==> config.mk <==
export PLATFORM = asap7
export DESIGN_NAME = arbitro_display_4d
export DESIGN_NICKNAME = d
export VERILOG_FILES = /design/src/rtl/arbitro_display_4d.sv
export SDC_FILE = /design/constraint.sdc
export NUM_CORES = 1
export LEC_CHECK = 0
export BUFFER_PORTS_ARGS = -buffer_cell BUFx3_ASAP7_75t_R
export CAP_MARGIN = 20
export CORE_MARGIN = 1
export CORE_UTILIZATION = 40
export CORNER = TC
export CTS_CLUSTER_DIAMETER = 50
export CTS_CLUSTER_SIZE = 20
export DETAILED_ROUTE_END_ITERATION = 7
export GPL_TIMING_DRIVEN = 0
export PLACE_DENSITY_LB_ADDON = 0.3
export SYNTH_ARGS = -nofsm -noshare
export SYNTH_HDL_FRONTEND = slang
export SYNTH_SLANG_ARGS = --single-unit
==> constraint.sdc <==
# times in ps, capacitances in fF
create_clock -name i_Clk -period 445 [get_ports i_Clk]
set_clock_uncertainty 20 [all_clocks]
set_input_delay 44.5 -clock i_Clk [delete_from_list [all_inputs] [get_ports i_Clk]]
set_output_delay 44.5 -clock i_Clk [all_outputs]
set_load 1 [all_outputs]
==> src/rtl/arbitro_display_4d.sv <==
// Two-requester arbiter for a shared 4-digit 7-segment display.
// A grant is held for at least T_MIN+1 cycles. Ties from idle and handovers
// after the hold are decided round robin, using the last requester granted.
module arbitro_display_4d #(
  parameter int unsigned N_TMR = 24,
  parameter int unsigned T_MIN = 4999999
) (
  input  logic        i_Clk,
  input  logic        i_Rst,
  input  logic        i_Req_A,
  input  logic [15:0] i_Datos_A,
  input  logic        i_Req_B,
  input  logic [15:0] i_Datos_B,
  output logic        o_Gnt_A,
  output logic        o_Gnt_B,
  output logic        o_Ocupado,
  output logic [3:0]  o_Datos1,
  output logic [3:0]  o_Datos2,
  output logic [3:0]  o_Datos3,
  output logic [3:0]  o_Datos4
);

  localparam logic [N_TMR-1:0] TMin = N_TMR'(T_MIN);

  typedef enum logic [1:0] {
    StIdle = 2'd0,
    StGntA = 2'd1,
    StGntB = 2'd2
  } state_e;

  state_e            r_state;
  state_e            w_state_d;
  logic [N_TMR-1:0]  r_tmr;
  logic [N_TMR-1:0]  w_tmr_d;
  logic              r_ult;     // last requester granted: 0 = A, 1 = B
  logic              w_ult_d;
  logic [15:0]       r_datos;
  logic [15:0]       w_datos_d;
  logic              r_gnt_a;
  logic              r_gnt_b;
  logic              w_hold;

  assign w_hold = (r_tmr == TMin);

  // Next-state decision: idle arbitration, hold enforcement and handover.
  always_comb begin
    w_state_d = r_state;
    unique case (r_state)
      StIdle: begin
        if (i_Req_A && i_Req_B) begin
          w_state_d = r_ult ? StGntA : StGntB;
        end else if (i_Req_A) begin
          w_state_d = StGntA;
        end else if (i_Req_B) begin
          w_state_d = StGntB;
        end
      end
      StGntA: begin
        if (w_hold) begin
          if (i_Req_B) begin
            w_state_d = StGntB;
          end else if (!i_Req_A) begin
            w_state_d = StIdle;
          end
        end
      end
      StGntB: begin
        if (w_hold) begin
          if (i_Req_A) begin
            w_state_d = StGntA;
          end else if (!i_Req_B) begin
            w_state_d = StIdle;
          end
        end
      end
      default: w_state_d = StIdle;
    endcase
  end

  // Timer, round-robin pointer and display data for the chosen next state.
  always_comb begin
    w_tmr_d   = r_tmr;
    w_ult_d   = r_ult;
    w_datos_d = r_datos;
    if (w_state_d == StGntA) begin
      if (r_state != StGntA) begin
        // Grant edge: new owner's digits appear together with the grant.
        w_tmr_d   = '0;
        w_ult_d   = 1'b0;
        w_datos_d = i_Datos_A;
      end else begin
        if (!w_hold) begin
          w_tmr_d = r_tmr + 1'b1;
        end
        if (i_Req_A) begin
          w_datos_d = i_Datos_A;
        end
      end
    end else if (w_state_d == StGntB) begin
      if (r_state != StGntB) begin
        w_tmr_d   = '0;
        w_ult_d   = 1'b1;
        w_datos_d = i_Datos_B;
      end else begin
        if (!w_hold) begin
          w_tmr_d = r_tmr + 1'b1;
        end
        if (i_Req_B) begin
          w_datos_d = i_Datos_B;
        end
      end
    end else begin
      // Idle: last digits stay on the display.
      w_tmr_d = '0;
    end
  end

  // State registers with synchronous reset; grants registered from next state.
  always_ff @(posedge i_Clk) begin
    if (i_Rst) begin
      r_state <= StIdle;
      r_tmr   <= '0;
      r_ult   <= 1'b1;
      r_datos <= 16'h0000;
      r_gnt_a <= 1'b0;
      r_gnt_b <= 1'b0;
    end else begin
      r_state <= w_state_d;
      r_tmr   <= w_tmr_d;
      r_ult   <= w_ult_d;
      r_datos <= w_datos_d;
      r_gnt_a <= (w_state_d == StGntA);
      r_gnt_b <= (w_state_d == StGntB);
    end
  end

  assign o_Gnt_A   = r_gnt_a;
  assign o_Gnt_B   = r_gnt_b;
  assign o_Ocupado = r_gnt_a | r_gnt_b;
  assign o_Datos1  = r_datos[15:12];
  assign o_Datos2  = r_datos[11:8];
  assign o_Datos3  = r_datos[7:4];
  assign o_Datos4  = r_datos[3:0];

endmodule

==> results.py, run 1 <==
metrics = {
    "outcome": {
        "status": "finished clean",
    },
    "setup_path": {
        "crit_chain": "OR3x1 > NOR2x1 > AND3x1 > AO32x1 > BUFx3 > BUFx2 > OA31x2 > OA31x2 > BUFx2",
        "max_stage_delay_ps": 72,
        "critPathMaxFanout": 10,
        "worstSetupStartpointType": "flop",
        "end_kind": "flop",
        "critical_path_class": "reg -> reg",
        "arrival_ps": 420,
        "cp_slowest_cell": "DFFHQNx1",
        "critPathRequiredTime_ps": 472,
    },
    "synthesis": {
        "synth_cell_types": 28,
        "ys_warn_count": 1,
        "syn_inst": 263,
        "syn-num-nets": 299,
        "syn_area_um2": 36.4,
        "netlist.area_leader.share_pct": 34.5,
        "synth-seq-cells": 43,
        "post_synth.cell_area_avg_um2": 0.138,
        "yosysTopAreaCell": "DFFHQNx1",
        "synth_seq_area_share_pct": 34.5,
        "netlist_top_cells_area": "DFFHQNx1 (34%), OA31x2 (19%), AND3x1 (8.4%), OA21x2 (6.2%), NAND2x1 (3.4%)",
    },
    "sta": {
        "min_period_over_period_pct": 88.5,
        "finalSetupTns_ps": 0,
        "hold_viol_final": 0,
        "period_needed_ps": 394,
        "maxSlewHeadroom_pct": 79.1,
        "rsz0062_at_grt": "no",
        "slew_violations": 0,
        "fmax_mhz": 2540,
        "worstMarginPinSlew_ps": 66.9,
        "setup_viol": 0,
    },
    "floorplanning": {
        "rows": 35,
        "die_y_um": 11.5,
        "die_area_um2": 133,
        "fp.dieW_um": 11.5,
        "ios": 55,
        "start_util_pct": 40.5,
        "core_area_um2": 89.8,
    },
    "clock_tree": {
        "cts_setup_buffers": 0,
        "cts_sinks": 43,
        "h-tree-depth": 2,
        "cts_buffers": 5,
        "cts_tree": "done",
        "clk_latency_ps": 57,
        "clk_pin_slew_worst_paths_ps": 39,
        "cts_buffer_depth": 2,
        "root_buffer": "BUFx2",
    },
    "cells_and_area": {
        "final_common_cell": "BUFx3",
        "drive_above_1_share_pct": 52.7,
        "antenna_cells": 0,
        "final_cell_mix": "BUFx3 (58), BUFx2 (49), DFFHQNx1 (43)",
        "nNetsFinal": 392,
        "areaGrowthSynthToFinish_pct": 26.6,
        "fin_area_um2": 46.1,
        "finalNonFillerCells": 427,
    },
    "worst_hold_path": {
        "hold_path_class": "in -> reg",
    },
    "routing": {
        "num_vias": 2691,
        "routedWlPerCell_um": 1.63,
        "drc_errors": 0,
        "dr.pass1.iters": 4,
        "drtIter0Drc": 32,
        "routed_wl_um": 694,
        "ant_nets": 0,
        "via_per_inst": 6.30,
    },
    "placement": {
        "port-buffer-count": 54,
        "dp.cells": 387,
        "routabilityCongestion": 0.508,
        "place_hpwl_um": 514,
        "postPlaceCellArea_um2": 43.1,
    },
    "power_and_ir_drop": {
        "powerDensity_nw_per_um2": 6040,
        "vdd.ir_drop.worst_uv": 1870,
        "leakage_nw": 39.3,
    },
    "flow_run": {
        "max-cap-violations": 0,
    },
    "global_route": {
        "grt_pass1_wl_um": 1150,
        "grt_remaining_overflow": 0,
        "grtUsageTotal_pct": 6.45,
        "grt_pass1_vias": 2634,
        "grt_max_degree": 14,
    },
}
-- worst paths after layout --
kind / startpoint / cells after the start / slack (ps) / endpoint
max reg2reg: r_tmr[1] / 9 / 51 / r_datos[10]
max: r_tmr[1] / 9 / 51 / r_datos[10]
min reg2reg: r_tmr[3] / 2 / 45 / r_tmr[3]
min: i_Datos_A[15] / 3 / 2 / r_datos[15]
-- per-layer routing --
metal / vias up / global-route usage, % / wire length [µm]
M1: 1121 / - / -
M2: 1421 / 15.0 / 294
M3: 116 / 12.5 / 324
M4: 33 / 1.79 / 48
M5: 0 / 2.04 / 27
M6: 0 / 0 / 0
M7: - / 0 / 0
-- flip-flops by register name, indices dropped and copies added (netlist names) --
| signal | count |
|---|---|
| r_state | 1 |
| r_tmr | 24 |
| r_datos | 16 |
| o_Gnt_A | 1 |
| r_ult | 1 |
-- power by group --
part,total (mW),internal (mW),switching (mW)
Clock,0.0551,0.0156,0.0395
Combinational,0.0966,0.0529,0.0436
Sequential,0.127,0.124,0.00237
-- cells in the mapped netlist --
library cell	count
AND2x2	10
OR2x2	5
INVx1	27
AO32x1	3
OR4x1	8
AND4x1	5
NAND2x1	14
AND2x4	1
AOI21x1	1
XNOR2x2	1
OR5x1	2
BUFx2	11
AO21x1	4
NOR3x1	1
NOR2x1	6
XOR2x2	4
OR4x2	1
BUFx6f	2
AND5x1	2
DFFHQNx1	43
AND3x1	35
OR2x4	1
XNOR2x1	1
OR3x1	9
OAI21x1	8
BUFx3	4
OA31x2	32
OA21x2	22
-- final cells by class --
class                   count  area [µm²]
multi-input cells         176        21.2
flip-flops and latches     43        12.5
fillers                   464        43.8
clock inverters             2       0.146
inverters                  27        1.18
clock buffers               6       0.437
well taps                  70        2.04
plain buffers              17        1.44
repair buffers             86        7.06
-- kinds of logic after synthesis --
family / after synthesis / synth area share, %
AOI/OAI and AO/OA: 70 / 30.2
xor gates and xnor gates: 6 / 2.69
buffers and inverters: 44 / 7.21
and+or+nand+nor: 100 / 25.4
DFF: 43 / 34.5
-- timing repair --
item / in CTS / in global routing
endpoints found under the hold margin: 20 / 1
hold buffers: 31 / 1
setup endpoints to repair: 0 / 0
resized for setup: 0 / 0
-- worst max-delay path, delay by kind of cell (launching register included) --
family / cells / cell delay, ps
buffers and inverters: 3 / 87
DFF: 1 / 71
AOI/OAI and AO/OA: 3 / 91
and+or+nand+nor: 3 / 111
-- through the flow --
stage                     hold WS, ps  util [%]  setup WS, ps  total power, mW
after floorplan                  38.7         -          79.9            0.196
after global placement           45.6      48.0          66.9            0.220
after detailed placement         46.0      48.0          64.6            0.221
after CTS                       0.781      51.2          53.4            0.280
after global routing            0.870      51.3          40.1            0.287
final                            2.17      51.3          51.3            0.278
(Power assumes the default switching activity.)
==> inputs of run 2 (changes only) <==
--- a/config.mk
+++ b/config.mk
@@ -6,7 +6,7 @@
 export NUM_CORES = 1
 export LEC_CHECK = 0
 export BUFFER_PORTS_ARGS = -buffer_cell BUFx3_ASAP7_75t_R
-export CAP_MARGIN = 20
+export CAP_MARGIN = 0
 export CORE_MARGIN = 1
 export CORE_UTILIZATION = 40
 export CORNER = TC
==> constraint.sdc (replaced) <==
# times in ps, capacitances in fF
create_clock -name i_Clk -period 425 [get_ports i_Clk]
set_clock_uncertainty 20 [all_clocks]
set_input_delay 42.5 -clock i_Clk [delete_from_list [all_inputs] [get_ports i_Clk]]
set_output_delay 42.5 -clock i_Clk [all_outputs]
set_load 1 [all_outputs]
==> run 2 against run 1 <==
Setup slack got worse by 20 ps. Sequential share of layout area about the same. Sequential power increased by 5%. Die area unchanged. Clock power increased by 4.4%. Routed wire length increased by 0.29%. Combinational power increased by 6%. Utilization increased by 0.081 points. Critical path depth unchanged. Hold slack improved by 1.8 ps. Non-clock buffer count increased by 1. Global-route usage about the same. Largest power group unchanged. Highest routed layer unchanged.
==> results.py, run 2 (synthesis gave the netlist of run 1 again) <==
metrics = {
    "outcome": {
        "status": "finished clean",
    },
    "cells_and_area": {
        "areaGrowthSynthToFinish_pct": 26.8,
        "largestRegisters": "r_tmr (24), r_datos (16)",
        "largest_reg_flops": 24,
        "regMostFlops": "r_tmr",
        "final_common_cell": "BUFx3",
        "nFillCells": 464,
        "final_cell_mix": "BUFx3 (58), BUFx2 (50), DFFHQNx1 (43)",
        "antenna_cells": 0,
        "nNetsFinal": 393,
        "drive_above_1_share_pct": 52.8,
    },
    "floorplanning": {
        "ios": 55,
        "core_area_um2": 89.8,
        "die_y_um": 11.5,
        "start_util_pct": 40.5,
        "rows": 35,
        "die_area_um2": 133,
        "fp.dieW_um": 11.5,
    },
    "sta": {
        "min_period_over_period_pct": 92.6,
        "hold_viol_final": 0,
        "whs_ps": 3.94,
        "slew_violations": 0,
        "rsz0062_at_grt": "no",
        "finalSetupTns_ps": 0,
        "setup_viol": 0,
        "fmax_mhz": 2540,
        "maxSlewHeadroom_pct": 79.1,
        "worstMarginPinSlew_ps": 67.0,
        "period_needed_ps": 394,
    },
    "worst_hold_path": {
        "hold_path_class": "in -> reg",
    },
    "routing": {
        "num_vias": 2700,
        "via_per_inst": 6.31,
        "dr.pass1.iters": 3,
        "drc_errors": 0,
        "drtIter0Drc": 44,
        "routed_wl_um": 696,
        "ant_nets": 0,
        "routedWlPerCell_um": 1.63,
    },
    "power_and_ir_drop": {
        "leakage_nw": 39.4,
        "powerDensity_nw_per_um2": 6330,
        "vdd.ir_drop.worst_uv": 1960,
    },
    "global_route": {
        "grt_max_degree": 14,
        "grt_pass1_vias": 2650,
        "grt_pass1_wl_um": 1160,
        "grtUsageTotal_pct": 6.46,
        "grt_remaining_overflow": 0,
    },
    "setup_path": {
        "critical_path_class": "reg -> reg",
        "end_kind": "flop",
        "path_delay_family": "simple AND/OR/NAND/NOR gates",
        "worstSetupStartpointType": "flop",
        "critPathBufInv": 3,
        "arrival_ps": 420,
        "critPathRequiredTime_ps": 452,
        "crit_chain": "OR3x1 > NOR2x1 > AND3x1 > AO32x1 > BUFx3 > BUFx2 > OA31x2 > OA31x2 > BUFx2",
        "cp_slowest_cell": "DFFHQNx1",
        "max_stage_delay_ps": 71,
        "critPathMaxFanout": 10,
    },
    "placement": {
        "routabilityCongestion": 0.508,
        "port-buffer-count": 54,
        "place_hpwl_um": 514,
    },
    "clock_tree": {
        "h-tree-depth": 2,
        "clk_pin_slew_worst_paths_ps": 43,
        "cts_tree": "done",
        "root_buffer": "BUFx2",
        "cts_resized": 0,
        "clk_latency_ps": 57,
        "cts_buffer_depth": 2,
        "cts_sinks": 43,
        "cts_buffers": 5,
    },
    "flow_run": {
        "max-cap-violations": 0,
    },
}
-- run 2: changes by cell type in the layout (fill, tap and decap cells not counted), sizes merged --
cell	delta
BUF	+1
-- run 2: worst paths after layout --
path	depth (start not counted)	slack (ps)	end	from
worst max-delay path	9	31	r_datos[10]	r_tmr[1]
worst max register to register	9	31	r_datos[10]	r_tmr[1]
worst min-delay path	3	4	r_state[1]	i_Req_B
worst min register to register	2	45	r_tmr[3]	r_tmr[3]
-- run 2: worst reg2reg max path: cells and delay by family, from the launching register on --
kind                   cells  stage delay [ps]
flip-flops                 1               71
AO/OA/AOI/OAI              3               93
buffers and inverters      3               88
AND/OR/NAND/NOR            3              113
-- run 2: power breakdown --
| part | switching (mW) | internal [mW] |
|---|---|---|
| clock | 0.0412 | 0.0163 |
| combinational | 0.0458 | 0.0557 |
| sequential | 0.00249 | 0.130 |
| total | 0.0895 | 0.202 |
-- run 2: per-stage QoR --
stage               utilization, %  cells  power (mW)  area (µm²)  setup WS, ps
floorplan                        -    263       0.205        36.4          59.9
global placement              48.0    387       0.231        43.1          46.9
detailed placement            48.0    387       0.231        43.1          44.6
CTS                           51.4    428       0.294        46.1          33.4
global route                  51.4    428       0.301        46.1          20.0
finish                        51.4    428       0.292        46.1          31.5
-- run 2: per-layer routing --
metal	up-vias	wire length (µm)	GRT usage [%]
M7	-	0	0
M6	0	0	0
M5	0	27	2.04
M4	33	47	1.79
M3	125	325	12.6
M2	1419	296	15.0
M1	1123	-	-
-- run 2: cell type report --
class,instances,area [µm²],share of cell area [%]
Multi-Input combinational cell,176,21.2,46.0
Sequential cell,43,12.5,27.2
Timing Repair Buffer,87,7.13,15.5
Tap cell,70,2.04,4.42
Buffer,17,1.44,3.13
Inverter,27,1.18,2.56
Clock buffer,6,0.437,0.948
Clock inverter,2,0.146,0.316
-- run 2: timing repair --
action | in CTS | in global routing
endpoints found under the hold margin | 21 | 0
setup buffers | 0 | 0
hold buffers | 33 | 0
